## config.mk

```make
export PLATFORM = asap7
export DESIGN_NAME = clk_ratio_detect
export DESIGN_NICKNAME = d
export VERILOG_FILES = /design/src/rtl/clk_ratio_pkg.sv /design/src/rtl/bit_sync.sv /design/src/rtl/clk_ratio_detect.sv
export SDC_FILE = /design/constraint.sdc
export NUM_CORES = 1
export LEC_CHECK = 0
export CAP_MARGIN = 40
export CELL_PAD_IN_SITES_DETAIL_PLACEMENT = 0
export CELL_PAD_IN_SITES_GLOBAL_PLACEMENT = 1
export CORE_ASPECT_RATIO = 0.75
export CORE_MARGIN = 3
export CORE_UTILIZATION = 55
export CORNER = WC
export DETAILED_ROUTE_END_ITERATION = 12
export DONT_BUFFER_PORTS = 1
export PLACE_DENSITY_LB_ADDON = 0.15
export SYNTH_ARGS = -nofsm -noshare
export SYNTH_HDL_FRONTEND = slang
export SYNTH_SLANG_ARGS = --single-unit
```

## constraint.sdc

```tcl
# times in ps, capacitances in fF
create_clock -name clk -period 1160 [get_ports clk]
set_input_delay 348 -clock clk [delete_from_list [all_inputs] [get_ports clk]]
set_output_delay 348 -clock clk [all_outputs]
set_load 3 [all_outputs]
```

## src/rtl/clk_ratio_pkg.sv

```systemverilog
// Shared types and helpers for the divided-clock ratio checker.
package clk_ratio_pkg;

  typedef enum logic [1:0] {IDLE, MEASURE, LOCKED} crd_state_t;

  localparam int unsigned DEF_MAX_LOG2 = 8;

  function automatic int unsigned cnt_w(input int unsigned max_log2);
    return max_log2 + 2;
  endfunction

  function automatic int unsigned ratio_w(input int unsigned max_log2);
    return $clog2(max_log2 + 1);
  endfunction

  function automatic logic is_pow2(input logic [31:0] value);
    return (value != '0) && ((value & (value - 32'd1)) == '0);
  endfunction

  function automatic logic [31:0] log2_of_pow2(input logic [31:0] value);
    logic [31:0] r;
    r = '0;
    for (int unsigned i = 0; i < 32; i++)
      if (value[i]) r = i;
    return r;
  endfunction

endpackage

```

## src/rtl/bit_sync.sv

```systemverilog
// Multi-flop synchronizer for a single asynchronous bit, clearable synchronously.
module bit_sync #(
  parameter int unsigned SYNC_STAGES = 2
) (
  input  logic clk,
  input  logic rst_b,
  input  logic clr,
  input  logic d,
  output logic q
);

  logic [SYNC_STAGES-1:0] chain;

  always_ff @(posedge clk or negedge rst_b) begin
    if (!rst_b)   chain <= '0;
    else if (clr) chain <= '0;
    else          chain <= {chain[SYNC_STAGES-2:0], d};
  end

  assign q = chain[SYNC_STAGES-1];

endmodule

```

## src/rtl/clk_ratio_detect.sv

```systemverilog
// Measures the rising-edge period of a divided clock, locks onto a stable
// power-of-two ratio and flags loss on mismatch or a stopped clock.
module clk_ratio_detect
  import clk_ratio_pkg::*;
#(
  parameter int unsigned MAX_LOG2    = DEF_MAX_LOG2,
  parameter int unsigned LOCK_CNT    = 4,
  parameter int unsigned SYNC_STAGES = 2
) (
  input  logic                           clk,
  input  logic                           rst_b,
  input  logic                           div_clk_in,
  input  logic                           clr,
  output logic [$clog2(MAX_LOG2+1)-1:0]  ratio_log2,
  output logic                           ratio_valid,
  output logic                           locked,
  output logic                           lost,
  output logic [MAX_LOG2+1:0]            period
);

  localparam int unsigned    CW     = cnt_w(MAX_LOG2);
  localparam int unsigned    RW     = ratio_w(MAX_LOG2);
  localparam int unsigned    MW     = $clog2(LOCK_CNT + 1);
  localparam logic [CW-1:0]  TMO    = {1'b1, {(CW-1){1'b0}}};
  localparam logic [CW-1:0]  P_MAX  = TMO >> 1;
  localparam logic [MW-1:0]  M_LOCK = MW'(LOCK_CNT);

  logic             synced, hist, edge_det;
  crd_state_t       state, state_nxt;
  logic [CW-1:0]    cnt, cnt_nxt, cand, cand_nxt, period_nxt;
  logic             cand_ok, cand_ok_nxt;
  logic [MW-1:0]    match, match_nxt, match_inc;
  logic [RW-1:0]    ratio_nxt;
  logic             valid_nxt, locked_nxt, lost_nxt;
  logic             p_legal, p_hit, tmo;

  bit_sync #(.SYNC_STAGES(SYNC_STAGES)) u_sync (
    .clk   (clk),
    .rst_b (rst_b),
    .clr   (clr),
    .d     (div_clk_in),
    .q     (synced)
  );

  assign edge_det  = synced & ~hist;
  assign p_legal   = (cnt >= CW'(2)) && (cnt <= P_MAX) && is_pow2(32'(cnt));
  assign p_hit     = cand_ok && (cnt == cand);
  assign tmo       = (cnt == TMO);
  assign match_inc = match + MW'(1);

  always_comb begin
    state_nxt   = state;
    cnt_nxt     = cnt;
    cand_nxt    = cand;
    cand_ok_nxt = cand_ok;
    match_nxt   = match;
    period_nxt  = period;
    ratio_nxt   = ratio_log2;
    valid_nxt   = ratio_valid;
    locked_nxt  = locked;
    lost_nxt    = 1'b0;
    unique case (state)
      IDLE: begin
        if (edge_det) begin
          state_nxt   = MEASURE;
          cnt_nxt     = CW'(1);
          cand_ok_nxt = 1'b0;
          match_nxt   = '0;
        end
      end
      MEASURE, LOCKED: begin
        if (!tmo) cnt_nxt = cnt + CW'(1);
        // An edge coinciding with TMO is measured as P = TMO, which is illegal.
        if (edge_det) begin
          period_nxt = cnt;
          cnt_nxt    = CW'(1);
          if (!(state == LOCKED && p_hit)) begin
            if (state == LOCKED) begin
              lost_nxt   = 1'b1;
              locked_nxt = 1'b0;
              valid_nxt  = 1'b0;
              state_nxt  = MEASURE;
            end
            if (!p_legal) begin
              cand_ok_nxt = 1'b0;
              match_nxt   = '0;
            end else if (p_hit) begin
              match_nxt = match_inc;
            end else begin
              cand_nxt    = cnt;
              cand_ok_nxt = 1'b1;
              match_nxt   = MW'(1);
            end
            if (state == MEASURE && p_legal && match_nxt == M_LOCK) begin
              state_nxt  = LOCKED;
              locked_nxt = 1'b1;
              valid_nxt  = 1'b1;
              ratio_nxt  = RW'(log2_of_pow2(32'(cnt)));
            end
          end
        end else if (tmo) begin
          state_nxt  = IDLE;
          period_nxt = TMO;
          lost_nxt   = (state == LOCKED);
          locked_nxt = 1'b0;
          valid_nxt  = 1'b0;
        end
      end
      default: state_nxt = IDLE;
    endcase
  end

  always_ff @(posedge clk or negedge rst_b) begin
    if (!rst_b) begin
      hist        <= 1'b0;
      state       <= IDLE;
      cnt         <= '0;
      cand        <= '0;
      cand_ok     <= 1'b0;
      match       <= '0;
      period      <= '0;
      ratio_log2  <= '0;
      ratio_valid <= 1'b0;
      locked      <= 1'b0;
      lost        <= 1'b0;
    end else if (clr) begin
      hist        <= 1'b0;
      state       <= IDLE;
      cnt         <= '0;
      cand        <= '0;
      cand_ok     <= 1'b0;
      match       <= '0;
      period      <= '0;
      ratio_log2  <= '0;
      ratio_valid <= 1'b0;
      locked      <= 1'b0;
      lost        <= 1'b0;
    end else begin
      hist        <= synced;
      state       <= state_nxt;
      cnt         <= cnt_nxt;
      cand        <= cand_nxt;
      cand_ok     <= cand_ok_nxt;
      match       <= match_nxt;
      period      <= period_nxt;
      ratio_log2  <= ratio_nxt;
      ratio_valid <= valid_nxt;
      locked      <= locked_nxt;
      lost        <= lost_nxt;
    end
  end

endmodule
```

# After elaboration in Yosys (flattened, before gate mapping)
# Index checks and enable logic that the tools add are counted.
# word_totals
register_bits	45
in_bits	4
output_inout_bits	17
elab_cells	130
# classes
addsub	3
order_cmp	2
n_eq_ne	17
muxes	69
bitwise_logic	3
n_reduce_logical	25
# op_table
cell	n
10-bit two-way mux	14
4-bit two-way mux	13
10-bit by 32-bit AND with 32-bit output	1
32-bit logical NOT	1
3-bit two-way mux	9
1-bit two-way mux	21
10-bit one-hot mux with 2 select lines	1
2-bit two-way mux	8
4-bit inequality test (second input constant)	4
4-bit AND reduction	4
3-bit inequality test (second input constant)	4
10-bit by 1-bit subtractor with 11-bit output (second input constant)	1
10-bit by 1-bit adder with 10-bit output (second input constant)	1
10-bit equality test	1
10-bit equality test (second input constant)	1
10-bit by 2-bit greater-or-equal comparator with 1-bit output (second input constant)	1
10-bit by 9-bit less-or-equal comparator with 1-bit output (second input constant)	1
5-bit AND reduction	2
10-bit nonzero test	1
2-bit nonzero test	4
1-bit logical AND	7
3-bit one-hot mux with 2 select lines	1
3-bit nonzero test	2
5-bit inequality test (second input constant)	1
other kinds (14)	15

# Logic depth before layout (Yosys ltp)
# Gate-level depths: netlist of the first run.
# depth
ltp_word	16
ltp_mapped	9
mapped_depth_nobuf	7

# Hierarchy
# A second synthesis of the first run with hierarchy kept.
# hier_totals
hier_cells	273
hier_area_um2	38.856
# by_module_without_submodules
module	instances	cells_each	area_each_um2	seq_area_each_um2
clk_ratio_detect	1	266	37.718	16.300
bit_sync	1	7	1.137	0.758

# Least setup slack after synthesis of the first run
# OpenSTA, ideal clock, no wires.
# synth_timing
kind	input to register
startpoint	input port clr
endpoint	register cnt[9]
setup_ps	33.3
t_arrival_ps	674.3
t_required_ps	1126.7
path_slack_ps	452.4
stages	7
path_buffers	0
path_cell_list	INVx1 -> OA31x2 -> OA21x2 -> OR5x1 -> OR3x1 -> XNOR2x1 -> AND2x4
# synth_between
elab_chain_cells	2
elab_cells_between_ends	5
classes_between	eq/ne: 2; mux: 1; reduce/logical: 2
# synth_rtl
item	line	source
start: declaration	clk_ratio_detect.sv:13	input logic clr,
4-bit inequality test (no source line), or another cell as far along	--	
3-bit AND reduction (no source line)	--	
end signal: assignment	clk_ratio_detect.sv:141	cnt <= cnt_nxt;
end: declaration	clk_ratio_detect.sv:30	logic [CW-1:0] cnt, cnt_nxt, cand, cand_nxt, period_nxt;
# Parallel ways exist; a longest one is shown, timed or not.
# A chain may end at the register's enable or synchronous reset.

# Worst setup path after layout of the first run
# Ends and elaborated chain as after synthesis.

==> results.py, run 1 <==
metrics = {
    "detailed_routing": {
        "wl_per_cell_um": 2.035,
        "m4_length_um": 106,
        "wl_m2_um": 292,
        "viasPerCell": 7.192,
        "drtPass1Iterations": 4,
        "ant_nets": 0,
        "via_count": 2697,
        "drc": 0,
        "dr.max_layer_used": "M5",
        "routed_wl_um": 763,
        "dr_wl_m3_um": 347,
        "drt_iter0_drc": 87,
    },
    "critical_path": {
        "worst-path-max-fanout": 20,
        "required_ps": 1217,
        "path_class": "in2reg",
        "crit_arrival_ps": 760,
        "critPathLaunchType": "input port",
        "end_kind": "register",
    },
    "power": {
        "leakage_nw": 413.7,
        "vdd_drop_max_v": 0.0005170,
        "power_uw": 53.88,
        "power.density_nw_per_um2": 1267,
    },
    "place": {
        "dp_slack_ps": 370.7,
        "gp_congestion": 0.5548,
        "hpwl_um": 577,
        "port_buffers": 0,
        "place_inst": 369,
    },
    "sta": {
        "setup_tns_ps": 0,
        "drv_slew": 0,
        "fin_skew_ps": 10.79,
        "worst_pin_slew_ps": 210.4,
        "max_freq_ghz": 1.421,
        "final.setup.worst_slack_ps": 456.2,
        "finalSetupViolations": 0,
        "slew_headroom_pct": 34.25,
        "hold_violations": 0,
        "period_needed_ps": 703.8,
        "finalCritPeriodShare_pct": 60.67,
        "rsz0062_at_grt": "no",
    },
    "clocking": {
        "postCtsResizedCells": 0,
        "numClockSinks": 45,
        "htree_num_levels": 2,
        "cts-root-buf": "BUFx2",
        "clk_latency_ps": 83,
        "cts_setup_buffers": 0,
        "cts_tree": "done",
        "clk_pin_slew_worst_paths_ps": 54,
        "numCtsBuffers": 5,
        "cts-hold-fix-buffers": 0,
        "clk_path_buf_depth": 2,
    },
    "synth": {
        "synth.avg_cell_area_um2": 0.1399,
        "ys_seq_elements": 45,
        "synthesis.instances": 289,
        "yosysSeqAreaShare_pct": 42.18,
        "async_reset_ff_share_pct": 100.0,
        "synth_warnings": 1,
        "synthDistinctLibCells": 42,
        "dominantRegCellSynth": "DFFASRHQNx1",
        "netlist_area_um2": 40.45,
    },
    "status": {
        "status": "completed",
    },
    "floorplan": {
        "die_area_um2": 213.5,
        "core_um2": 68.99,
        "initial_core_util_pct": 58.62,
        "dieWidth_um": 15.90,
        "rows": 26,
        "die_h_um": 13.43,
        "io_pins": 21,
    },
    "final_layout": {
        "final_cells": 375,
        "fin_util_pct": 61.62,
        "antenna_cells": 0,
        "area_growth_pct": 5.119,
        "drive_above_1_share_pct": 22.60,
        "nets": 328,
        "final_cell_mix": "45 x DFFASRHQNx1, 45 x TIEHIx1, 41 x INVx1",
    },
    "global_route": {
        "overflow": 0,
        "grt_max_degree": 46,
        "track_usage_pct": 4.399,
        "grt_pass1_wl_um": 1236,
        "grt_pass1_vias": 2411,
    },
    "min_path": {
        "hp-class": "reg2reg",
    },
    "run": {
        "drv_cap": 0,
    },
}
-- Yosys cell counts (all sizes together) (3+ instances only) --
cell | number | area share (%)
AND3 | 13 | 2.8
OR5 | 4 | 1.2
XOR2 | 4 | 1.6
AND4 | 10 | 2.6
AO21 | 20 | 4.4
OA21 | 19 | 4.8
INV | 44 | 4.9
OR3 | 11 | 2.4
XNOR2 | 6 | 2.5
OAI21 | 19 | 5.5
OR4 | 4 | 1.0
AOI21 | 5 | 1.4
NAND2 | 18 | 3.9
DFFASRHQN | 45 | 42
BUF | 16 | 4.8
NOR2 | 9 | 1.9
OR2 | 9 | 2.0
AO221 | 3 | 1.1
AND2 | 15 | 3.4
-- registers in the layout (all words and copies together) (netlist names) --
| signal | flops |
|---|---|
| state | 2 |
| period | 10 |
| cand | 10 |
| locked | 1 |
| u_sync.chain | 2 |
| match | 3 |
| hist | 1 |
| lost | 1 |
| cnt | 10 |
| ratio_log2 | 4 |
| cand_ok | 1 |
-- layer usage --
| metal | vias to the layer above | GRT usage [%] |
|---|---|---|
| M7 | - | 0 |
| M6 | 0 | 0 |
| M5 | 0 | 0.6954 |
| M4 | 19 | 2.319 |
| M3 | 171 | 7.948 |
| M2 | 1515 | 10.48 |
| M1 | 992 | - |
-- through the flow --
step,hold slack (ps),cell area (um^2)
finish,75.95,42.52
global route,78.74,42.52
CTS,76.05,42.52
detailed placement,77.66,41.95
global placement,76.85,41.95
floorplan,76.97,42.37
-- final cells by class --
cell class | instances | area [um^2]
fill | 391 | 26.48
inverter | 44 | 1.997
tap | 52 | 1.516
multi-input combinational | 183 | 19.41
sequential | 45 | 17.06
clock buffer | 6 | 0.5686
tie | 45 | 1.968
-- logic make-up (layout without fill, tap and decap cells) --
| kind of cell | Yosys count | after routing | synth area share, % |
|---|---|---|---|
| compound gates | 75 | 75 | 21.09 |
| xor+xnor | 10 | 10 | 4.037 |
| fa+ha+maj | 2 | 2 | 0.6489 |
| buf+inv | 60 | 50 | 9.733 |
| flops | 45 | 45 | 42.18 |
| other cells | 1 | 45 | 0.1081 |
| simple gates | 96 | 96 | 22.21 |
-- power breakdown --
group | total [mW] | leakage, nW | switching (mW) | internal (mW)
Sequential | 0.0255 | 88.5 | 0.00183 | 0.0236
Clock | 0.0168 | 8.96 | 0.0105 | 0.00631
Combinational | 0.0116 | 316 | 0.00617 | 0.00508
-- worst paths after layout --
| check | endpoint | cells after the start | from | slack [ps] |
|---|---|---|---|---|
| hold / removal | u_sync.chain[1]$_DFF_PN0_ | 1 | u_sync.chain[0]$_DFF_PN0_ | 76 |
| setup reg to reg | cnt[9]$_DFFE_PN0P_ | 7 | cnt[8]$_DFFE_PN0P_ | 557 |
| min in group asynchronous | match[1]$_DFFE_PN0P_ | 0 | rst_b | 223 |
| setup / recovery | cnt[9]$_DFFE_PN0P_ | 7 | clr | 456 |
| max in group asynchronous | cand[2]$_DFFE_PN0P_ | 0 | rst_b | 905 |
| hold reg to reg | u_sync.chain[1]$_DFF_PN0_ | 1 | u_sync.chain[0]$_DFF_PN0_ | 76 |
-- worst max-delay path, stage by stage --
cell	delay (ps)
INVx1	54
OA31x2	93
OA21x2	44
OR5x1	97
OR3x1	63
XNOR2x1	24
AND2x4	32
No activity file was read; power rests on OpenSTA's default activity.
==> run 2: changes to the inputs <==
--- a/config.mk
+++ b/config.mk
@@ -5,12 +5,13 @@
 export SDC_FILE = /design/constraint.sdc
 export NUM_CORES = 1
 export LEC_CHECK = 0
+export ABC_AREA = 1
 export CAP_MARGIN = 40
 export CELL_PAD_IN_SITES_DETAIL_PLACEMENT = 0
 export CELL_PAD_IN_SITES_GLOBAL_PLACEMENT = 1
 export CORE_ASPECT_RATIO = 0.75
 export CORE_MARGIN = 3
-export CORE_UTILIZATION = 55
+export CORE_UTILIZATION = 46
 export CORNER = WC
 export DETAILED_ROUTE_END_ITERATION = 12
 export DONT_BUFFER_PORTS = 1
==> constraint.sdc (replaced) <==
# times in ps, capacitances in fF
create_clock -name clk -period 569 [get_ports clk]
set_input_delay 170.7 -clock clk [delete_from_list [all_inputs] [get_ports clk]]
set_output_delay 170.7 -clock clk [all_outputs]
set_load 3 [all_outputs]
==> run 2 against run 1 <==
Register-to-register slack worse by 520 ps. Via count is 14% higher. Critical path type is now reg2reg. Critical path depth rose by 3. Die area increased by 22%. Area after synthesis increased by 15%. Clock power grew to 2.5 times the previous value.
==> results.py, run 2 <==
metrics = {
    "floorplan": {
        "dieWidth_um": 17.63,
        "die_area_um2": 259.6,
        "core_um2": 96.72,
        "rows": 31,
        "initial_core_util_pct": 48.25,
        "io_pins": 21,
        "die_h_um": 14.72,
    },
    "critical_path": {
        "rrSetupSlack_ps": 37,
        "path_class": "reg2reg",
        "r2r-end": "cand[2]$_DFFE_PN0P_",
        "critPathLaunchType": "register",
        "worstRegToRegCells": 10,
        "crit_start": "cnt[1]$_DFFE_PN0P_",
        "crit_arrival_ps": 584,
        "end_kind": "register",
        "worst-path-max-fanout": 12,
        "cp-endpoint": "cand[2]$_DFFE_PN0P_",
        "r2r-start": "cnt[1]$_DFFE_PN0P_",
        "required_ps": 621,
    },
    "synth": {
        "synth.top_cells.by_count": "57 x NAND2x1, 55 x INVx1, 45 x DFFASRHQNx1",
        "synth.most_common_cell": "NAND2x1",
        "synthesis.instances": 359,
        "synth.area.top_cells": "DFFASRHQNx1 37%, NAND2x1 11%, OAI21x1 8.5%, NOR2x1 5.8%, INVx1 5.2%",
        "ys_seq_elements": 45,
        "dominantRegCellSynth": "DFFASRHQNx1",
        "synthDistinctLibCells": 35,
        "synth_top_area_share_pct": 36.55,
        "async_reset_ff_share_pct": 100.0,
        "netlist_area_um2": 46.67,
        "synth.avg_cell_area_um2": 0.1300,
        "yosysSeqAreaShare_pct": 36.55,
        "post-synth-top-area-cell": "DFFASRHQNx1",
        "synth_warnings": 1,
    },
    "final_layout": {
        "final_cells": 476,
        "antenna_cells": 0,
        "nets": 417,
        "drive_above_1_share_pct": 17.15,
        "largest_registers": "cand (10), cnt (10), period (10)",
        "area_growth_pct": 9.309,
        "final_cell_area_um2": 51.02,
        "fin_util_pct": 52.74,
        "fillCellCount": 567,
        "layout_commonest_cell": "NAND2x1",
        "final_cell_mix": "57 x NAND2x1, 55 x INVx1, 45 x DFFASRHQNx1, 45 x TIEHIx1, 34 x OAI21x1",
    },
    "global_route": {
        "grt_pass1_vias": 2849,
        "track_usage_pct": 4.566,
        "grt_max_degree": 46,
        "top_usage_layer": "M2",
        "use_m3_pct": 8.101,
        "m4_usage_pct": 1.768,
        "grtUsagem2_pct": 11.61,
        "overflow": 0,
        "grt_pass1_wl_um": 1509,
    },
    "sta": {
        "period_needed_ps": 532.1,
        "worst_pin_slew_ps": 131.1,
        "max_freq_ghz": 1.879,
        "final.setup.worst_slack_ps": 36.93,
        "fin_skew_ps": 6.956,
        "drv_slew": 0,
        "hold_violations": 0,
        "finalSetupViolations": 0,
        "finalCritPeriodShare_pct": 93.51,
        "hold_slack_ps": 49.20,
        "setup_tns_ps": 0,
        "rsz0062_at_grt": "no",
        "slew_headroom_pct": 59.02,
    },
    "clocking": {
        "cts-root-buf": "BUFx4",
        "clk_path_buf_depth": 2,
        "postCtsResizedCells": 0,
        "cts-hold-fix-buffers": 0,
        "clk_latency_ps": 84,
        "numClockSinks": 45,
        "htree_num_levels": 2,
        "clk_pin_slew_worst_paths_ps": 39,
        "cts_tree": "done",
        "cts_setup_buffers": 0,
        "numCtsBuffers": 5,
    },
    "power": {
        "clkPwrFrac_pct": 24.1,
        "seqPwrFrac_pct": 34.5,
        "internal_power_uw": 99.16,
        "leakage_nw": 507.2,
        "p_comb_share_pct": 41.4,
        "power_uw": 176.6,
        "vdd_drop_max_v": 0.001101,
        "power.density_nw_per_um2": 3462,
        "switchingPower_uw": 76.97,
        "switching_share_pct": 43.57,
    },
    "detailed_routing": {
        "routed_wl_um": 958,
        "drt_iter0_drc": 30,
        "ant_nets": 0,
        "drtPass1Iterations": 4,
        "drc": 0,
        "viasPerCell": 6.447,
        "wl_per_cell_um": 2.013,
        "via_count": 3069,
    },
    "min_path": {
        "hp-class": "in2async",
    },
    "place": {
        "port_buffers": 0,
        "placed_area_um2": 49.97,
        "gp_congestion": 0.5807,
        "hpwl_um": 765,
        "dp_slack_ps": 27.50,
        "place_inst": 466,
    },
    "run": {
        "drv_cap": 0,
    },
    "status": {
        "status": "completed",
    },
}
## run 2: layer usage
| metal | vias to the layer above | share of wire (%) | wire length, um |
|---|---|---|---|
| M7 | - | 0 | 0 |
| M2 | 1729 | 44 | 421 |
| M3 | 135 | 44 | 423 |
| M1 | 1198 | - | - |
| M4 | 7 | 10 | 100 |
| M5 | 0 | 1.3 | 12 |
| M6 | 0 | 0 | 0 |
## run 2: final cells by class
cell class	instances	area [um^2]	area share [%]
Timing Repair Buffer	18	1.429	2.801
Multi-Input combinational cell	237	25.17	49.33
Sequential cell	45	17.06	33.44
Tie cell	45	1.968	3.858
Tap cell	62	1.808	3.544
Inverter	61	2.756	5.402
Clock inverter	1	0.07290	0.1429
Clock buffer	7	0.7582	1.486
## run 2: cell families (layout without fill, tap and decap cells)
family | count (synthesis) | in the layout | synth area share (%)
other | 1 | 45 | 0.09372
buffers and inverters | 76 | 87 | 9.435
AO/OA/AOI/OAI | 82 | 82 | 20.02
flip-flops | 45 | 45 | 36.55
AND/OR/NAND/NOR | 149 | 149 | 31.83
XOR/XNOR | 6 | 6 | 2.062
## run 2: power by group through the flow
stage / clock network, mW / registers [mW] / logic, mW
floorplan: 0 / 0.0609 / 0.0680
global placement: 0 / 0.0627 / 0.0727
detailed placement: 0 / 0.0628 / 0.0729
CTS: 0.0433 / 0.0613 / 0.0732
global route: 0.0454 / 0.0615 / 0.0778
finish: 0.0425 / 0.0610 / 0.0732
## run 2: worst min-delay path by stage
stage                                          from                         to  depth (start not counted)
after floorplan           u_sync.chain[0]$_DFF_PN0_  u_sync.chain[1]$_DFF_PN0_                          1
after global placement    u_sync.chain[0]$_DFF_PN0_  u_sync.chain[1]$_DFF_PN0_                          1
after detailed placement  u_sync.chain[0]$_DFF_PN0_  u_sync.chain[1]$_DFF_PN0_                          1
after CTS                                     rst_b         locked$_DFFE_PN0P_                          0
after global routing                          rst_b       state[1]$_DFFE_PN0P_                          0
final                                         rst_b       state[1]$_DFFE_PN0P_                          0
## run 2: worst max-delay path, stage by stage (launching register included)
cell         delay [ps]
DFFASRHQNx1         138
INVx1                69
NOR2x1               36
NOR3x1               24
NAND2x1              19
NOR2x1               22
NAND3x1              29
NAND3x1              30
BUFx2                78
OAI21x1              34
OAI21x1              16
==> run 3: changes to the inputs <==
--- a/config.mk
+++ b/config.mk
@@ -10,7 +10,7 @@
 export CELL_PAD_IN_SITES_DETAIL_PLACEMENT = 0
 export CELL_PAD_IN_SITES_GLOBAL_PLACEMENT = 1
 export CORE_ASPECT_RATIO = 0.75
-export CORE_MARGIN = 3
+export CORE_MARGIN = 2.5
 export CORE_UTILIZATION = 46
 export CORNER = WC
 export DETAILED_ROUTE_END_ITERATION = 12
==> run 3 against run 2 <==
Non-clock buffer count is the same. Flip-flop and latch count is the same. Clock power is essentially flat. Sequential power is essentially flat. Worst hold slack gained 1.2 ps. Count of clock-buffer cells in the layout is the same. Global-route usage grew 0.43 points. Wire length shrank 3.5%.
==> results.py, run 3 (synthesized netlist as in run 2, its figures left out) <==
metrics = {
    "status": {
        "status": "completed",
    },
    "sta": {
        "fin_skew_ps": 6.016,
        "hold_violations": 0,
        "drv_slew": 0,
        "finalCritPeriodShare_pct": 93.58,
        "worst_pin_slew_ps": 135.2,
        "final.setup.worst_slack_ps": 36.54,
        "finalSetupViolations": 0,
        "period_needed_ps": 532.5,
        "max_freq_ghz": 1.878,
        "rsz0062_at_grt": "no",
        "setup_tns_ps": 0,
        "slew_headroom_pct": 57.76,
    },
    "power": {
        "power.density_nw_per_um2": 3462,
        "p_comb_share_pct": 41.4,
        "vdd_drop_max_v": 0.001044,
        "clkPwrFrac_pct": 24.1,
        "leakage_nw": 505.4,
        "switchingPower_uw": 76.88,
        "switching_share_pct": 43.56,
        "internal_power_uw": 99.10,
        "seqPwrFrac_pct": 34.5,
    },
    "floorplan": {
        "die_area_um2": 228.2,
        "rows": 31,
        "initial_core_util_pct": 48.25,
        "io_pins": 21,
        "dieWidth_um": 16.63,
        "die_h_um": 13.72,
        "core_um2": 96.72,
    },
    "place": {
        "gp_congestion": 0.5717,
        "port_buffers": 0,
        "dp_slack_ps": 45.90,
        "hpwl_um": 740.8,
    },
    "critical_path": {
        "required_ps": 622,
        "path_class": "reg2reg",
        "end_kind": "register",
        "crit_arrival_ps": 585,
        "critPathLaunchType": "register",
        "worst-path-max-fanout": 12,
    },
    "final_layout": {
        "final-seq-area_um2": 17.06,
        "area_growth_pct": 9.215,
        "drive_above_1_share_pct": 17.15,
        "largest_registers": "cand (10), cnt (10), period (10)",
        "antenna_cells": 0,
        "fillCellCount": 568,
        "final_cell_mix": "57 x NAND2x1, 55 x INVx1, 45 x DFFASRHQNx1, 45 x TIEHIx1, 34 x OAI21x1",
        "multi_input_area_um2": 25.17,
        "nets": 417,
        "layout_commonest_cell": "NAND2x1",
    },
    "detailed_routing": {
        "via_count": 3127,
        "drtPass1Iterations": 3,
        "routed_wl_um": 924,
        "drt_iter0_drc": 64,
        "viasPerCell": 6.569,
        "drc": 0,
        "wl_per_cell_um": 1.941,
        "ant_nets": 0,
    },
    "global_route": {
        "grt_max_degree": 46,
        "overflow": 0,
        "track_usage_pct": 4.998,
        "grt_pass1_wl_um": 1480,
        "grt_pass1_vias": 2773,
    },
    "clocking": {
        "htree_num_levels": 2,
        "cts-hold-fix-buffers": 0,
        "clk_path_buf_depth": 2,
        "postCtsResizedCells": 0,
        "clk_pin_slew_worst_paths_ps": 40,
        "cts_setup_buffers": 0,
        "clk_latency_ps": 84,
        "cts-root-buf": "BUFx4",
        "cts_tree": "done",
        "numCtsBuffers": 5,
        "numClockSinks": 45,
    },
    "run": {
        "drv_cap": 0,
    },
    "min_path": {
        "hp-class": "in2async",
    },
}
==> run 3: changes by cell type in the layout (fill, tap and decap cells not counted) <==
cell,before,now
BUFx5,1,0
BUFx2,17,18
==> run 3: final timing paths <==
kind | start | endpoint | slack [ps] | cells after the start
worst min-delay path | rst_b | locked$_DFFE_PN0P_ | 50 | 0
min in group clk | clr | u_sync.chain[1]$_DFF_PN0_ | 68 | 1
max in group asynchronous | rst_b | cnt[2]$_DFFE_PN0P_ | 497 | 0
worst min register to register | u_sync.chain[0]$_DFF_PN0_ | u_sync.chain[1]$_DFF_PN0_ | 88 | 1
worst max register to register | cnt[1]$_DFFE_PN0P_ | cand[8]$_DFFE_PN0P_ | 37 | 10
worst max-delay path | cnt[1]$_DFFE_PN0P_ | cand[8]$_DFFE_PN0P_ | 37 | 10
==> run 3: final cells by class <==
type	count	share of cell area [%]
repair buffers	18	2.717
well taps	62	3.547
multi-input cells	237	49.37
flip-flops and latches	45	33.47
clock inverters	1	0.1430
clock buffers	7	1.487
tie cells	45	3.862
inverters	61	5.406
==> run 3: metrics by stage <==
| step | power [mW] | instances | cell area [um^2] | utilization (%) | hold WS [ps] |
|---|---|---|---|---|---|
| 5_1_grt | 0.1852 | 476 | 50.97 | 52.70 | 44.31 |
| 3_5_place_dp | 0.1357 | 468 | 50.14 | 51.84 | 90.03 |
| 3_3_place_gp | 0.1355 | 468 | 50.14 | 51.84 | 89.33 |
| 4_1_cts | 0.1781 | 476 | 50.97 | 52.70 | 47.84 |
| 6_report | 0.1765 | 476 | 50.97 | 52.70 | 50.36 |
| 2_1_floorplan | 0.1289 | 403 | 48.60 | - | 76.97 |
==> run 3: critical path, stage by stage, from the launching register on <==
cell         delay, ps
DFFASRHQNx1        140
INVx1               71
NOR2x1              36
NOR3x1              22
NAND2x1             19
NOR2x1              22
NAND3x1             29
NAND3x1             29
BUFx2               77
OAI21x1             33
OAI21x1             16
==> run 3: metal layers <==
layer | GRT usage, % | vias to the layer above | wire length (um)
M7 | 0 | - | 0
M6 | 0 | 0 | 0
M5 | 0.8062 | 0 | 11
M4 | 2.192 | 13 | 99
M3 | 9.045 | 159 | 414
M2 | 12.26 | 1757 | 397
M1 | - | 1198 | -
==> run 3: power groups by stage <==
stage	clock network [mW]	registers (mW)	logic, mW
detailed placement	0	0.0625	0.0732
finish	0.0425	0.0609	0.0730
floorplan	0	0.0609	0.0680
CTS	0.0436	0.0610	0.0735
global placement	0	0.0625	0.0730
global route	0.0462	0.0614	0.0776
